===== src/rtl/axi_slave_bresp_sender_pkg.sv =====
// AXI write-response encodings and the {bid, bresp} FIFO word layout shared by the
// B-channel sender and its testbench.
package axi_slave_bresp_sender_pkg;

    typedef enum logic [1:0] {
        RESP_OKAY   = 2'b00,
        RESP_EXOKAY = 2'b01,
        RESP_SLVERR = 2'b10,
        RESP_DECERR = 2'b11
    } bresp_e;

    // FIFO word = {bid, bresp}: bresp sits in the low two bits.
    localparam int BRESP_LSB = 0;
    localparam int BRESP_W   = 2;
    localparam int BID_LSB   = BRESP_LSB + BRESP_W;

    // SLVERR and DECERR both have the MSB set.
    function automatic logic resp_is_err(input logic [1:0] resp);
        return resp[1];
    endfunction

endpackage


===== src/rtl/axi_slave_bresp_sender_if.sv =====
// Write-back FIFO read port plus AXI B channel. The sender uses the master view;
// the FIFO and interconnect side use the slave view.
interface axi_slave_bresp_sender_if #(
    parameter int ID_WIDTH = 9
);
    localparam int FIFO_WIDTH = ID_WIDTH + 2;

    logic [FIFO_WIDTH-1:0] fifo_rd_data;
    logic                  fifo_rd_empty;
    logic                  fifo_rd_en;

    logic [ID_WIDTH-1:0]   bid;
    logic [1:0]            bresp;
    logic                  bvalid;
    logic                  bready;

    modport master (
        input  fifo_rd_data,
        input  fifo_rd_empty,
        input  bready,
        output fifo_rd_en,
        output bid,
        output bresp,
        output bvalid
    );

    modport slave (
        output fifo_rd_data,
        output fifo_rd_empty,
        output bready,
        input  fifo_rd_en,
        input  bid,
        input  bresp,
        input  bvalid
    );

endinterface


===== src/rtl/axi_slave_bresp_sender_skid.sv =====
// Two-entry output/skid register pair: in_dat lands in O (or S if O is held); 0-cycle
// pass to O when free. Holds out_vld/out_dat steady while out_rdy is low; S refills O on handshake.
module axi_slave_bresp_sender_skid #(
    parameter int WIDTH = 11
) (
    input  logic             clk,
    input  logic             rstn,
    input  logic             in_vld,
    input  logic [WIDTH-1:0] in_dat,
    output logic             out_vld,
    output logic [WIDTH-1:0] out_dat,
    input  logic             out_rdy,
    output logic [1:0]       fill
);

    logic             o_vld;
    logic [WIDTH-1:0] o_dat;
    logic             s_vld;
    logic [WIDTH-1:0] s_dat;
    logic             hs;

    assign hs      = o_vld & out_rdy;
    assign out_vld = o_vld;
    assign out_dat = o_dat;
    assign fill    = {1'b0, o_vld} + {1'b0, s_vld};

    // S is only ever valid while O is valid, so the middle branch always sees S empty.
    always_ff @(posedge clk or negedge rstn) begin
        if (!rstn) begin
            o_vld <= 1'b0;
            o_dat <= '0;
            s_vld <= 1'b0;
            s_dat <= '0;
        end else if (hs && s_vld) begin
            o_dat <= s_dat;
            s_vld <= in_vld;
            if (in_vld) begin
                s_dat <= in_dat;
            end
        end else if (!o_vld || hs) begin
            o_vld <= in_vld;
            if (in_vld) begin
                o_dat <= in_dat;
            end
        end else if (in_vld) begin
            s_vld <= 1'b1;
            s_dat <= in_dat;
        end
    end

endmodule


===== src/rtl/axi_slave_bresp_sender.sv =====
// Pops {bid, bresp} words from the write-back FIFO onto the AXI B channel; bvalid 2 cycles
// after the FIFO goes non-empty, one response per cycle. bready low: stops popping once O and S hold 2 words.
module axi_slave_bresp_sender
    import axi_slave_bresp_sender_pkg::*;
#(
    parameter int ID_WIDTH   = 9,
    parameter int FIFO_WIDTH = ID_WIDTH + 2,
    parameter int CNT_WIDTH  = 16
) (
    input  logic                  clk,
    input  logic                  rstn,
    axi_slave_bresp_sender_if.master bus,
    output logic [CNT_WIDTH-1:0]  resp_cnt,
    output logic [CNT_WIDTH-1:0]  err_cnt
);

    logic                  inflight;
    logic [1:0]            fill;
    logic                  out_vld;
    logic [FIFO_WIDTH-1:0] out_dat;
    logic                  hs;
    logic [2:0]            occ;
    logic                  pop;

    assign hs  = out_vld & bus.bready;
    assign occ = {1'b0, fill} + {2'b00, inflight};

    // Room is judged after this cycle's handshake so streaming never leaves a bubble.
    // rstn gating keeps the pop request low throughout reset.
    assign pop = rstn & ~bus.fifo_rd_empty & ((occ - {2'b00, hs}) < 3'd2);

    always_ff @(posedge clk or negedge rstn) begin
        if (!rstn) begin
            inflight <= 1'b0;
        end else begin
            inflight <= pop;
        end
    end

    axi_slave_bresp_sender_skid #(
        .WIDTH (FIFO_WIDTH)
    ) u_skid (
        .clk     (clk),
        .rstn    (rstn),
        .in_vld  (inflight),
        .in_dat  (bus.fifo_rd_data),
        .out_vld (out_vld),
        .out_dat (out_dat),
        .out_rdy (bus.bready),
        .fill    (fill)
    );

    assign bus.fifo_rd_en = pop;
    assign bus.bvalid     = out_vld;
    assign bus.bid        = out_dat[BID_LSB +: ID_WIDTH];
    assign bus.bresp      = out_dat[BRESP_LSB +: BRESP_W];

    always_ff @(posedge clk or negedge rstn) begin
        if (!rstn) begin
            resp_cnt <= '0;
            err_cnt  <= '0;
        end else if (hs) begin
            resp_cnt <= resp_cnt + CNT_WIDTH'(1);
            if (resp_is_err(out_dat[BRESP_LSB +: BRESP_W])) begin
                err_cnt <= err_cnt + CNT_WIDTH'(1);
            end
        end
    end

    a_occ_bound: assert property (@(posedge clk) disable iff (!rstn) occ <= 3'd2);
    a_b_stable:  assert property (@(posedge clk) disable iff (!rstn)
                                  (out_vld && !bus.bready) |=> (out_vld && $stable(out_dat)));

endmodule


===== src/flat_wrapper.sv =====
// flat-port wrapper written by rule: the top's interface ports become plain ports
module axi_slave_bresp_sender_flat import axi_slave_bresp_sender_pkg::*;
#(
    parameter int ID_WIDTH   = 9,
    parameter int FIFO_WIDTH = ID_WIDTH + 2,
    parameter int CNT_WIDTH  = 16
)
  (clk, rstn, resp_cnt, err_cnt, bus_fifo_rd_data, bus_fifo_rd_empty, bus_bready, bus_fifo_rd_en, bus_bid, bus_bresp, bus_bvalid);
  axi_slave_bresp_sender_if #(.ID_WIDTH(ID_WIDTH)) bus_i ();
  input  logic clk;
  input  logic rstn;
  output logic [CNT_WIDTH-1:0] resp_cnt;
  output logic [CNT_WIDTH-1:0] err_cnt;
  input wire logic [$bits(bus_i.fifo_rd_data)-1:0] bus_fifo_rd_data;
  input wire logic [$bits(bus_i.fifo_rd_empty)-1:0] bus_fifo_rd_empty;
  input wire logic [$bits(bus_i.bready)-1:0] bus_bready;
  output wire logic [$bits(bus_i.fifo_rd_en)-1:0] bus_fifo_rd_en;
  output wire logic [$bits(bus_i.bid)-1:0] bus_bid;
  output wire logic [$bits(bus_i.bresp)-1:0] bus_bresp;
  output wire logic [$bits(bus_i.bvalid)-1:0] bus_bvalid;
  assign bus_i.fifo_rd_data = bus_fifo_rd_data;
  assign bus_i.fifo_rd_empty = bus_fifo_rd_empty;
  assign bus_i.bready = bus_bready;
  assign bus_fifo_rd_en = bus_i.fifo_rd_en;
  assign bus_bid = bus_i.bid;
  assign bus_bresp = bus_i.bresp;
  assign bus_bvalid = bus_i.bvalid;
  axi_slave_bresp_sender #(.ID_WIDTH(ID_WIDTH), .FIFO_WIDTH(FIFO_WIDTH), .CNT_WIDTH(CNT_WIDTH)) u_core (.clk(clk), .rstn(rstn), .bus(bus_i), .resp_cnt(resp_cnt), .err_cnt(err_cnt));
endmodule

===== config.mk =====
export PLATFORM = ihp-sg13g2
export DESIGN_NAME = axi_slave_bresp_sender_flat
export DESIGN_NICKNAME = d
export VERILOG_FILES = /design/src/rtl/axi_slave_bresp_sender_pkg.sv /design/src/rtl/axi_slave_bresp_sender_if.sv /design/src/rtl/axi_slave_bresp_sender_skid.sv /design/src/rtl/axi_slave_bresp_sender.sv /design/src/flat_wrapper.sv
export SDC_FILE = /design/constraint.sdc
export NUM_CORES = 1
export LEC_CHECK = 0
export BUFFER_PORTS_ARGS = -buffer_cell sg13g2_buf_4
export CAP_MARGIN = 20
export CORE_MARGIN = 24
export CORE_UTILIZATION = 50
export CTS_BUF_LIST = sg13g2_buf_8
export DETAILED_ROUTE_END_ITERATION = 8
export GPL_TIMING_DRIVEN = 0
export PLACE_DENSITY = 0.74
export SYNTH_ARGS = -nofsm -noshare
export SYNTH_HDL_FRONTEND = slang
export SYNTH_SLANG_ARGS = --single-unit

===== constraint.sdc =====
create_clock -name clk -period 2 [get_ports clk]
set_input_delay 0.1 -clock clk [delete_from_list [all_inputs] [get_ports clk]]
set_output_delay 0.1 -clock clk [all_outputs]
set_load 0.005 [all_outputs]

* After elaboration in Yosys (flattened, before gate mapping)
Cells that the tools add are included.
Storage, ports and cells: register bits 57, input bits 15, output and inout port bits 45
Operators by class: $add $sub $neg 5, order comparisons 1, eq/ne operators 1, mux-type cells 9, bitwise operators 5, reduce and logical (&&, ||, !) cells 9
Operator list (number):
- $mux 11 | 6
- $add 16x1->16 const B | 2
- $reduce_and 2->1 | 4
- $reduce_bool 2->1 | 2
- $add 2x1->3 | 1
- $and 1x1->1 | 3
- $lt 3x2->1 const B | 1
- $mux 1 | 3
- $sub 3x1->3 | 1
- $add 1x1->2 | 1
- $ne 2x2->1 const B | 1
- $not 1->1 | 2
- $logic_and 1x1->1 | 1
- $logic_not 1->1 | 1
- $logic_or 1x1->1 | 1

* Depth between registers and ports, before layout
Gate-level depths: netlist (run 1).
depth in word-level cells 5, mapped depth 6

* Modules after synthesis
Synthesis (run 1) repeated with hierarchy kept, for this count alone.
Unflattened totals: cell total of the unflattened synthesis 231, area, all modules 4730.1 um^2
Modules (own cells, without submodules):
- axi_slave_bresp_sender | instances 1, cells an instance 118, area each 2572.8 um^2, sequential area each 1616.6 um^2
- axi_slave_bresp_sender_skid | instances 1, cells an instance 113, area each 2157.3 um^2, sequential area each 1175.7 um^2

* Worst setup path before layout (run 1)
No wires, ideal clock.
path kind register -> register, start point reg u_core.u_skid.o_vld (netlist: u_core.u_skid.out_vld), end point reg u_core.resp_cnt[14], setup time 123 ps, arrival 1012 ps, slack 865 ps, stages on the path, launching flop included 5, path buffers 0, clock period less this slack 1135 ps, cells stage by stage dfrbpq_1 > nand4_1 > nor3_2 > nand4_1 > xnor2_1
Between the ends: longest elaborated chain between the ends 1
Ends and longest elaborated chain:
- start, declared | RTL line axi_slave_bresp_sender_skid.sv:16 | logic o_vld;
- start signal, assigned | RTL line axi_slave_bresp_sender_skid.sv:41 | o_vld <= in_vld;
- $and 1x1->1 | RTL line axi_slave_bresp_sender.sv:25 | assign hs = out_vld & bus.bready;
- end signal, assigned | RTL line axi_slave_bresp_sender.sv:63 | resp_cnt <= resp_cnt + CNT_WIDTH'(1);
- end, declared | RTL line axi_slave_bresp_sender.sv:13 | output logic [CNT_WIDTH-1:0] resp_cnt,
Every way passes these cells. A chain may end at the register's enable or synchronous reset.

* Worst setup path after layout (run 1)
start point reg u_core.u_skid.o_vld (netlist: u_core.u_skid.out_vld), end point reg u_core.u_skid.o_dat[5] (netlist: u_core.u_skid.out_dat[5])
Between the ends: longest elaborated chain between the ends 4, elaborated cells on any way between the ends 8, classes of those cells mux: 1; bitwise: 1; reduce/logical: 6
Ends and longest elaborated chain:
- $and 1x1->1 / $logic_not 1->1 (equally long branches) | RTL line axi_slave_bresp_sender_skid.sv:22, axi_slave_bresp_sender_skid.sv:40
- $logic_and 1x1->1 / $logic_or 1x1->1 (equally long branches) | RTL line axi_slave_bresp_sender_skid.sv:34, axi_slave_bresp_sender_skid.sv:40
- $reduce_bool 2->1 (no line)
- $reduce_and 2->1 (no line)
- end signal, assigned | RTL line axi_slave_bresp_sender_skid.sv:35 | o_dat <= s_dat;
- end signal, assigned | RTL line axi_slave_bresp_sender_skid.sv:43 | o_dat <= in_dat;
- end, declared | RTL line axi_slave_bresp_sender_skid.sv:17 | logic [WIDTH-1:0] o_dat;
Parallel ways exist; a longest one is shown, timed or not.

==> impl_results.md, run 1 <==
- Tapcell count: 0
- Metal4 WL: around 36 µm
- WHS: between 0.03 and 0.04 ns
- Total power: slightly below 4 mW
- PostCTS Resize Cnt: 0
- Gate Count Post-Synth: ~190
- Clock sink count: 57
- Core area: roughly 8500 µm²
- Slew @ Worst Pin: ~0.32 ns
- Vias per cell: 5.681
- Setup crit end: u_core.u_skid.out_dat[5]
- Final Hold Fails: 0
- DR iter-0 viols: 62
- Vias in the first global route: approximately 1.8k
- Worst skew pair latency: roughly 0.22 ns
- Fillers: 400
- Metal2 WL: roughly 4300 µm
- Worst Clk Skew: approximately 0.0025 ns
- Register area share after synthesis: 0.6266
- DRC errors left: 0
- Crit path kind: register to register
- Crit path arrival time: roughly 1.5 ns
- Yosys warning total: 1
- Largest cells by area after synthesis: dfrbpq_1 63%, mux2_1 13%, xnor2_1 7.8%, xor2_1 2.6%, nand4_1 2.2%
- Total CTS buffers: 17
- RSZ-0062 raised after global routing: no
- Routed length per placed instance: 27.62 µm
- CP Max Fanout: 8
- Post-CTS Hold Fix Bufs: 0
- Setup TNS: 0 ns
- Syn_nets: 202
- CTS tree: done
- Endpoint class of the critical path: register
- Failing checks: max-fanout violations
- Post-synth top area cell: dfrbpq_1
- Max Cap Viol: 0
- DRT Pass-1 Iters: 4
- Max-fanout violation count: 1
- Final setup vio count: 0
- Hpwl dp: 6092 µm
- Gpl congestion: roughly 0.48
- Nets: 295
- Fmax: between 600 and 700 MHz
- R2R depth: 8
- Reg2Reg Setup Slack: approximately 0.56 ns
- Remaining Overflow, GRT: 0
- Synth top area share: 0.6266
- Die ar.: approximately 20000 µm²
- Status: finished, violations left
- Ant. Diodes: 0
- Routed WL: 7871 µm
- Worst EP required: 2.10 ns
- Period utilization: 0.7199
- Die W: between 100 and 150 µm
- Post-synth top cells: 57 x dfrbpq_1, 33 x mux2_1, 24 x xnor2_1
- Row count: 24
- Initial Utilization: 0.5221
- Metal3 wire length: 3545 µm
- DP Cell Count: about 260
- Post-CTS setup buffer count: 0
- Clock Tree Buf Depth: 2
- Largest net degree at the start of global routing: 17
- Layout area overhead: 31.51%
- First-pass GRT wire length: approximately 12000 µm
- Reg2reg start: u_core.u_skid.out_vld
- Ports: 60
- Crit. Startpoint: u_core.u_skid.out_vld
- Startpoint Class: register
- Post-Synthesis Cell Area: roughly 4500 µm²
- Peak supply drop: ~7.6 mV
- Vias: around 1.6k
- Minimum clock period: about 1.4 ns
- Pwr dens: ~660 nW/µm²
- Pleak: approximately 210 nW
- Hold Crit Class: primary input to register
- Max Transition Viols Final: 0
- Synth cell types: 22
- Port Buf Inserts: 59
- Yosys reg bits: 57
- Rel. slew slack: 0.8734
- Most common cell in the synthesized netlist: dfrbpq_1
- Top_reg_cell synth: dfrbpq_1
- Mean post-synth cell area: 23.83 µm²
- Worst reg2reg path endpoint: u_core.u_skid.out_dat[5]
- H-tree Lvls: 4
- Post-route ant nets: 0
- Clock root buffer: buf_8
- Chip height: between 100 and 150 µm
- Fin cells: ~290
- Total Routing Usage GR: 0.05722
- Share of cells above drive strength 1: 0.2737
- Initial antenna violation count: 0
- Clk slew on worst S/H paths: around 0.03 ns
[metal layers]
metal,up-vias,GRT usage,share of wire
Metal5,-,0,0
Metal2,713,0.1435,0.54
Metal3,11,0.09136,0.45
Metal4,0,0,0.0046
Metal1,895,-,-
[through the flow]
stage / util / area [µm²] / setup slack [ns]
final: 0.6867 / 5861 / 0.5601
after global routing: 0.6867 / 5861 / 0.4429
after CTS: 0.6867 / 5861 / 0.5475
after detailed placement: 0.6352 / 5421 / 0.5589
after global placement: 0.6224 / 5313 / 0.6814
after floorplan: - / 4456 / 0.8653
[cells by family (layout without fill, tap and decap cells)]
kind of cell              after synthesis  count (layout)  synth area share
xor gates and xnor gates               32              32            0.1042
AOI/OAI and AO/OA                       6               6           0.01303
and+or+nand+nor                        51              51            0.1099
buffers and inverters                   8             106           0.01181
DFF                                    57              57            0.6266
muxes                                  33              33            0.1344
[placed cells by master (no fill, tap or decap), drive strengths merged]
cell type / count
a21o: 1
a21oi: 3
and2: 3
and3: 2
and4: 5
buf: 95
dfrbpq: 57
inv: 11
mux2: 33
nand2: 12
nand2b: 1
nand3: 8
nand4: 9
nor2: 6
nor2b: 1
nor3: 3
nor4: 1
o21ai: 2
xnor2: 24
xor2: 8
[area by class of cell]
| type | count | area (µm²) | share of cell area |
|---|---|---|---|
| sequential | 57 | 2792 | 0.4765 |
| multi-input combinational | 122 | 1611 | 0.2749 |
| timing repair buffer | 74 | 965.3 | 0.1647 |
| clock buffer | 17 | 401.0 | 0.06842 |
| clock inverter | 7 | 38.10 | 0.006502 |
| buffer | 4 | 30.84 | 0.005263 |
| inverter | 4 | 21.77 | 0.003715 |
[flip-flops by register name (all words and copies together), names as in the netlist]
register	flops
u_core.err_cnt	16
u_core.resp_cnt	16
u_core.u_skid.out_dat	11
u_core.u_skid.s_dat	11
u_core.inflight	1
u_core.u_skid.out_vld	1
u_core.u_skid.s_vld	1
[worst min path at each step]
stage	from	end	slack [ns]	cells after the start
after floorplan	bus_fifo_rd_empty	u_core.inflight	0.17	1
after global placement	bus_fifo_rd_empty	u_core.inflight	0.25	2
after detailed placement	bus_fifo_rd_empty	u_core.inflight	0.25	2
after CTS	bus_fifo_rd_empty	u_core.inflight	0.02	2
after global routing	bus_fifo_rd_empty	u_core.inflight	0.02	2
final	bus_fifo_rd_empty	u_core.inflight	0.03	2
[power by group]
| group | switching, mW | internal (mW) |
|---|---|---|
| Sequential | 0.165 | 2.01 |
| Clock | 0.322 | 0.626 |
| Combinational | 0.242 | 0.477 |
[worst max-delay path, stage by stage, from the launching register on]
cell	delay, ns
dfrbpq_1	0.19
buf_1	0.16
and2_1	0.12
buf_1	0.13
nand2_1	0.11
buf_2	0.12
buf_1	0.21
mux2_1	0.17
mux2_1	0.11
Power figures use the tool's default switching activity.
==> run 2: changes to the inputs <==
Settings changed: ABC_AREA set to 1, CORE_UTILIZATION 50 to 49, PLACE_DENSITY 0.74 to 0.76.
Clock period 2 ns to 1.3 ns, I/O delays scaled along.
==> impl_results.md, run 2 <==
- Final setup vio count: 10 (+10)
- Initial Utilization: 0.5115 (-0.01063)
- Post-synth top area cell: dfrbpq_1
- Crit. Startpoint: u_core.err_cnt[1]
- Pleak: 201.8 nW (-4.5%)
- Fin cells: 356 (+25%)
- Peak supply drop: 9.627 mV (+27%)
- Fmax: 720.0 MHz (+3.7%)
- Final core occ: 0.7092 (+0.02253)
- Total Routing Usage GR: 0.06879 (+0.01157)
- Ports: 60 (unchanged)
- Slew @ Worst Pin: 0.2422 ns (-0.07515 ns)
- Crit path arrival time: 1.49 ns (-0.05 ns)
- H-tree Lvls: 4 (unchanged)
- Endpoint class of the critical path: register
- RSZ-0062 raised after global routing: yes
- Layout area overhead: 38.65%
- Most common cell after layout, fill and taps aside: buf_4
- Initial antenna violation count: 0 (unchanged)
- Routed WL: 9283 µm (+18%)
- Clock sink count: 57 (unchanged)
- Worst Clk Skew: 0.008965 ns (+0.006463 ns)
- Synth top area share: 0.6397 (+0.01302)
- Total CTS buffers: 17 (unchanged)
- Rel. slew slack: 0.9034 (+0.02997)
- Yosys reg bits: 57 (unchanged)
- Max Transition Viols Final: 0 (unchanged)
- Hold Crit Class: primary input to register
- Die ar.: 20270 µm² (about the same)
- Post-synthesis mux area share: 0.03325 (-0.1011)
- DRT Pass-1 Iters: 4 (unchanged)
- Setup TNS: -0.5177 ns (-0.5177 ns)
- Largest family of logic cells by synthesized area: simple AND/OR/NAND/NOR gates
- Nets: 359 (+22%)
- Share of cells above drive strength 1: 0.2781 (+0.004406)
- DRC errors left: 0 (unchanged)
- Max-fanout violation count: 1 (unchanged)
- Port Buf Inserts: 59 (unchanged)
- Total power: 5.668 mW (+48%)
- Vias: 1937 (+20%)
- Post-CTS Hold Fix Bufs: 0 (unchanged)
- Ant. Diodes: 0 (unchanged)
- Worst skew pair latency: 0.22 ns (about the same)
- Largest net degree at the start of global routing: 17 (unchanged)
- Die W: 142.4 µm (about the same)
- Status: finished, violations left
- Startpoint Class: register
- Max Cap Viol: 0 (unchanged)
- Post-synth top cells: 57 x dfrbpq_1, 28 x a21oi_1, 26 x nor2_1
- Most common cell in the synthesized netlist: dfrbpq_1
- Syn_nets: 238 (+18%)
- Biggest registers after layout: u_core.err_cnt (16), u_core.resp_cnt (16)
- Final Hold Fails: 0 (unchanged)
- Crit path kind: register to register
- Mean post-synth cell area: 19.58 µm² (-18%)
- Reg2reg start: u_core.err_cnt[1]
- Gate Count Post-Synth: 223 (+19%)
- Vias per cell: 5.441 (-4.2%)
- Failing checks: max-fanout violations, negative setup slack
- Final worst setup slack: -0.08896 ns (-0.6491 ns)
- Minimum clock period: 1.389 ns (-0.05091 ns)
- Register area share after synthesis: 0.6397 (+0.01302)
- Largest cells by area after synthesis: dfrbpq_1 64%, a21oi_1 5.8%, nor2_1 4.3%, xnor2_1 3.7%, nand3_1 3.5%
- Clk slew on worst S/H paths: 0.03 ns (about the same)
- Clock Tree Buf Depth: 2 (unchanged)
- WHS: 0.02532 ns (-0.006029 ns)
- Post-route ant nets: 0 (unchanged)
- Hpwl dp: 6578 µm (+8.0%)
- Clock root buffer: buf_8
- DP Cell Count: 298 (+14%)
- Post-Synthesis Cell Area: 4365 µm² (-2.0%)
- Pwr dens: 936.3 nW/µm² (+43%)
- Vias in the first global route: 2195 (+22%)
- Gpl congestion: 0.4691 (-3.0%)
- Remaining Overflow, GRT: 0 (unchanged)
- Worst EP required: 1.40 ns (-0.70 ns)
- Tapcell count: 0 (unchanged)
- CP Max Fanout: 4 (-4)
- Top_reg_cell synth: dfrbpq_1
- Routed length per placed instance: 26.08 µm (-5.6%)
- Simple-gate area share of the yosys netlist: 0.1430 (+0.03304)
- Compound-Gate Fraction of Synth Area: 0.08811 (+0.07508)
- Core area: 8535 µm² (unchanged)
- CTS tree: done
- Period utilization: 1.068 (+0.3485)
- Hold_sp: bus_fifo_rd_data[1]
- Xor and xnor fraction of the mapped netlist area: 0.05985 (-0.04438)
- Synth cell types: 19 (-14%)
- Commonest cells after routing, fill and taps aside: 60 x buf_4, 52 x dfrbpq_1, 41 x buf_1
- First-pass GRT wire length: 15000 µm (+22%)
- Fillers: 397 (-0.75%)
- Row count: 24 (unchanged)
- Chip height: 142.4 µm (about the same)
- DR iter-0 viols: 116 (+87%)
- Yosys warning total: 1 (unchanged)
## run 2: changes by cell type in the layout (fill, tap and decap cells not counted), sizes merged, moves of 5 or more
cell | previous run | this run
nand2 | 12 | 7
buf | 95 | 125
xnor2 | 24 | 11
nand3 | 8 | 17
nor2b | 1 | 10
nand4 | 9 | 3
inv | 11 | 35
o21ai | 2 | 13
a21oi | 3 | 28
nor2 | 6 | 27
mux2 | 33 | 8
and4 | 5 | 0
## run 2: cell families after synthesis
kind of cell / count (synthesis)
and+or+nand+nor: 71
muxes: 8
AOI/OAI and AO/OA: 42
xor gates and xnor gates: 18
buffers and inverters: 27
DFF: 57
## run 2: worst max-delay path: stages, from the launching register on
cell and delay, ns:
dfrbpq_2 0.20, nand3_1 0.11, nor2_1 0.08, nand4_1 0.19, nor3_2 0.15, nand3_1 0.14
nor3_2 0.15, nand3_1 0.14, xnor2_1 0.12
## run 2: layout make-up
type,instances,area [µm²],share of cell area
Sequential cell,57,2801,0.4628
Inverter,21,114.3,0.01888
Multi-Input combinational cell,139,1428,0.2359
Timing Repair Buffer,103,1196,0.1975
Buffer,5,36.29,0.005995
Clock inverter,14,76.20,0.01259
Clock buffer,17,401.0,0.06625
## run 2: repair_timing
| action | CTS | global route |
|---|---|---|
| setup endpoints to repair | 28 | 33 |
| resized for setup | 9 | 6 |
| setup buffers | 36 | 12 |
| pin swaps | 16 | 14 |
## run 2: power by group
part / total (mW) / switching, mW / internal (mW)
combinational: 0.921 / 0.377 / 0.544
clock: 1.52 / 0.542 / 0.980
sequential: 3.22 / 0.203 / 3.02
## run 2: stage by stage
step	cell area, µm²	setup WS (ns)
after floorplan	4375	-0.1617
after detailed placement	5347	-0.4534
final	6053	-0.08896
after CTS	6091	-0.08514
after global placement	5231	-0.3408
after global routing	6053	-0.2163
## run 2: worst paths after layout
check                      depth (start not counted)                endpoint  slack [ns]
min in group asynchronous                          3      u_core.resp_cnt[9]        0.33
min reg2reg                                        1      u_core.err_cnt[15]        0.28
max                                                8      u_core.err_cnt[15]       -0.09
max in group asynchronous                          5      u_core.resp_cnt[3]        0.43
max reg2reg                                        8      u_core.err_cnt[15]       -0.09
min                                                3  u_core.u_skid.s_dat[1]        0.03
## run 2: per-layer routing
layer	global-route usage	up-vias	wire, µm
Metal4	0.001386	0	166
Metal3	0.09720	23	3689
Metal5	0	-	0
Metal2	0.1876	873	5427
Metal1	-	1041	-
==> run 3: changes to the inputs <==
Settings changed: ABC_AREA 1 to unset, CORE_MARGIN 24 to unset, CORE_UTILIZATION 49 to 50, PLACE_DENSITY 0.76 to 0.78.
==> impl_results.md, run 3 (synthesis gave the netlist of run 1 again) <==
- Chip height: 129.4 µm (-9.1%)
- Vias in the first global route: 1722 (-22%)
- CTS tree: done
- WHS Path Cells: 2 (-1)
- DR iter-0 viols: 92 (-21%)
- Period utilization: 0.9388 (-0.1296)
- H-tree Lvls: 4 (unchanged)
- Max Cap Viol: 0 (unchanged)
- Biggest registers after layout: u_core.err_cnt (16), u_core.resp_cnt (16)
- Pwr dens: 1003 nW/µm² (+7.1%)
- Peak supply drop: 6.116 mV (-36%)
- Status: finished, violations left
- Rel. slew slack: 0.9040 (about the same)
- Tapcell count: 0 (unchanged)
- Startpoint Class: register
- Vias: 1621 (-16%)
- Clk slew on worst S/H paths: 0.03 ns (about the same)
- Placed inst area: 5414 µm² (+1.3%)
- R2R depth: 6 (-2)
- Die W: 129.4 µm (-9.1%)
- Hpwl dp: 5782 µm (-12%)
- Initial antenna violation count: 0 (unchanged)
- Row count: 24 (unchanged)
- Routed WL: 7618 µm (-18%)
- Nets: 297 (-17%)
- Worst path most repeated cell: buf_1
- CP Buf/Inv Count: 3 (+3)
- Worst Clk Skew: 0.003452 ns (-0.005513 ns)
- Max-fanout violation count: 1 (unchanged)
- Most common cell after layout, fill and taps aside: buf_4
- Remaining Overflow, GRT: 0 (unchanged)
- Slew @ Worst Pin: 0.2407 ns (-0.001512 ns)
- DRT Pass-1 Iters: 4 (unchanged)
- Final non-filler cell area: 5913 µm² (-2.3%)
- Final setup vio count: 0 (-10)
- GRT Max-Usage Layer: Metal2
- Hold Crit Class: primary input to register
- Minimum clock period: 1.220 ns (-0.1685 ns)
- Critical path's top delay family: buffers and inverters
- Pleak: 216.6 nW (+7.3%)
- Max stage delay on crit path: 0.19 ns (about the same)
- Initial Utilization: 0.5221 (+0.01063)
- Ports: 60 (unchanged)
- WHS: 0.02893 ns (+0.003609 ns)
- Endpoint class of the critical path: register
- Share of cells above drive strength 1: 0.2962 (+0.01808)
- Core area: 8535 µm² (unchanged)
- Gpl congestion: 0.4707 (+0.34%)
- RSZ-0062 raised after global routing: no
- Total CTS buffers: 17 (unchanged)
- Clock sink count: 57 (unchanged)
- Total Routing Usage GR: 0.06710 (-0.001687)
- Max Transition Viols Final: 0 (unchanged)
- Vias per cell: 5.648 (+3.8%)
- CP Depth: 6 (-2)
- Clock Tree Buf Depth: 2 (unchanged)
- CP Max Fanout: 8 (+4)
- Ant. Diodes: 0 (unchanged)
- Largest net degree at the start of global routing: 17 (unchanged)
- Fmax: 819.4 MHz (+14%)
- Crit path arrival time: 1.32 ns (-0.17 ns)
- Die ar.: 16750 µm² (-17%)
- Slowest-stage cell, CP: dfrbpq_1
- Cells along the critical path: buf_1 -> a21oi_1 -> nor2_1 -> buf_1 -> buf_2 -> mux2_1
- First-pass GRT wire length: 11640 µm (-22%)
- Worst EP required: 1.40 ns (about the same)
- DRC errors left: 0 (unchanged)
- Final Hold Fails: 0 (unchanged)
- Grt Metal3 use: 0.1044 (+0.007161)
- Clock root buffer: buf_8
- Routed length per placed instance: 26.54 µm (+1.8%)
- Post-route ant nets: 0 (unchanged)
- Failing checks: max-fanout violations
- Layout area overhead: 32.70%
- Grt Metal2 use: 0.1719 (-0.01575)
- Metal4 usage: 0 (-0.001386)
- Port Buf Inserts: 59 (unchanged)
- Commonest cells after routing, fill and taps aside: 59 x buf_4, 57 x dfrbpq_1, 33 x mux2_1
- Crit path kind: register to register
- Worst skew pair latency: 0.22 ns (about the same)
-- run 3: changes by cell type in the layout (fill, tap and decap cells not counted), moves of 11 or more --
cell / before / now
mux2_1: 8 / 33
inv_1: 35 / 11
buf_1: 41 / 15
xnor2_1: 11 / 24
a21oi_1: 28 / 3
o21ai_1: 13 / 2
nor2_1: 25 / 5
-- run 3: worst register-to-register path, stage delays in order (launching register included) --
cell and delay (ns):
dfrbpq_1 0.19, buf_1 0.17, a21oi_1 0.10, nor2_1 0.10
buf_1 0.16, buf_2 0.19, mux2_1 0.19
-- run 3: layout make-up --
cell class,count,area (µm²)
Fill cell,365,2622
Buffer,4,30.84
Multi-Input combinational cell,122,1633
Inverter,4,21.77
Clock buffer,17,401.0
Sequential cell,57,2792
Clock inverter,7,38.10
Timing Repair Buffer,76,996.1
-- run 3: what timing repair did --
action	in CTS	in global routing
endpoints found under the hold margin	1	0
hold buffers	1	0
setup endpoints to repair	8	30
pin swaps	0	2
resized for setup	1	5
setup buffers	0	2
-- run 3: final timing paths --
path,start,end,slack (ns)
worst min register to register,u_core.err_cnt[15],u_core.err_cnt[15],0.28
min in group asynchronous,rstn,u_core.u_skid.out_vld,0.21
worst max-delay path,u_core.u_skid.out_vld,u_core.u_skid.out_dat[5],0.08
max in group asynchronous,rstn,u_core.u_skid.out_dat[5],0.52
worst max register to register,u_core.u_skid.out_vld,u_core.u_skid.out_dat[5],0.08
worst min-delay path,bus_bready,u_core.u_skid.s_vld,0.03
-- run 3: through the flow --
step	util	setup TNS, ns	setup slack (ns)	power, mW	instances
after floorplan	-	0	0.1653	3.854	187
after global placement	0.6224	-0.07454	-0.02903	4.426	246
after detailed placement	0.6344	-0.06997	-0.01486	4.487	260
after CTS	0.6879	0	0.005000	5.969	285
after global routing	0.6928	0	0.0002165	6.177	287
final	0.6928	0	0.07958	5.931	287
-- run 3: where the power goes --
part | internal, mW | total (mW) | switching, mW
Sequential | 3.09 | 3.35 | 0.256
Combinational | 0.743 | 1.12 | 0.373
Clock | 0.963 | 1.47 | 0.505
Total | 4.80 | 5.93 | 1.13
-- run 3: layer usage --
| metal | vias to the layer above | routed length, µm |
|---|---|---|
| Metal5 | - | 0 |
| Metal4 | 0 | 55 |
| Metal3 | 8 | 3208 |
| Metal2 | 721 | 4355 |
| Metal1 | 892 | - |
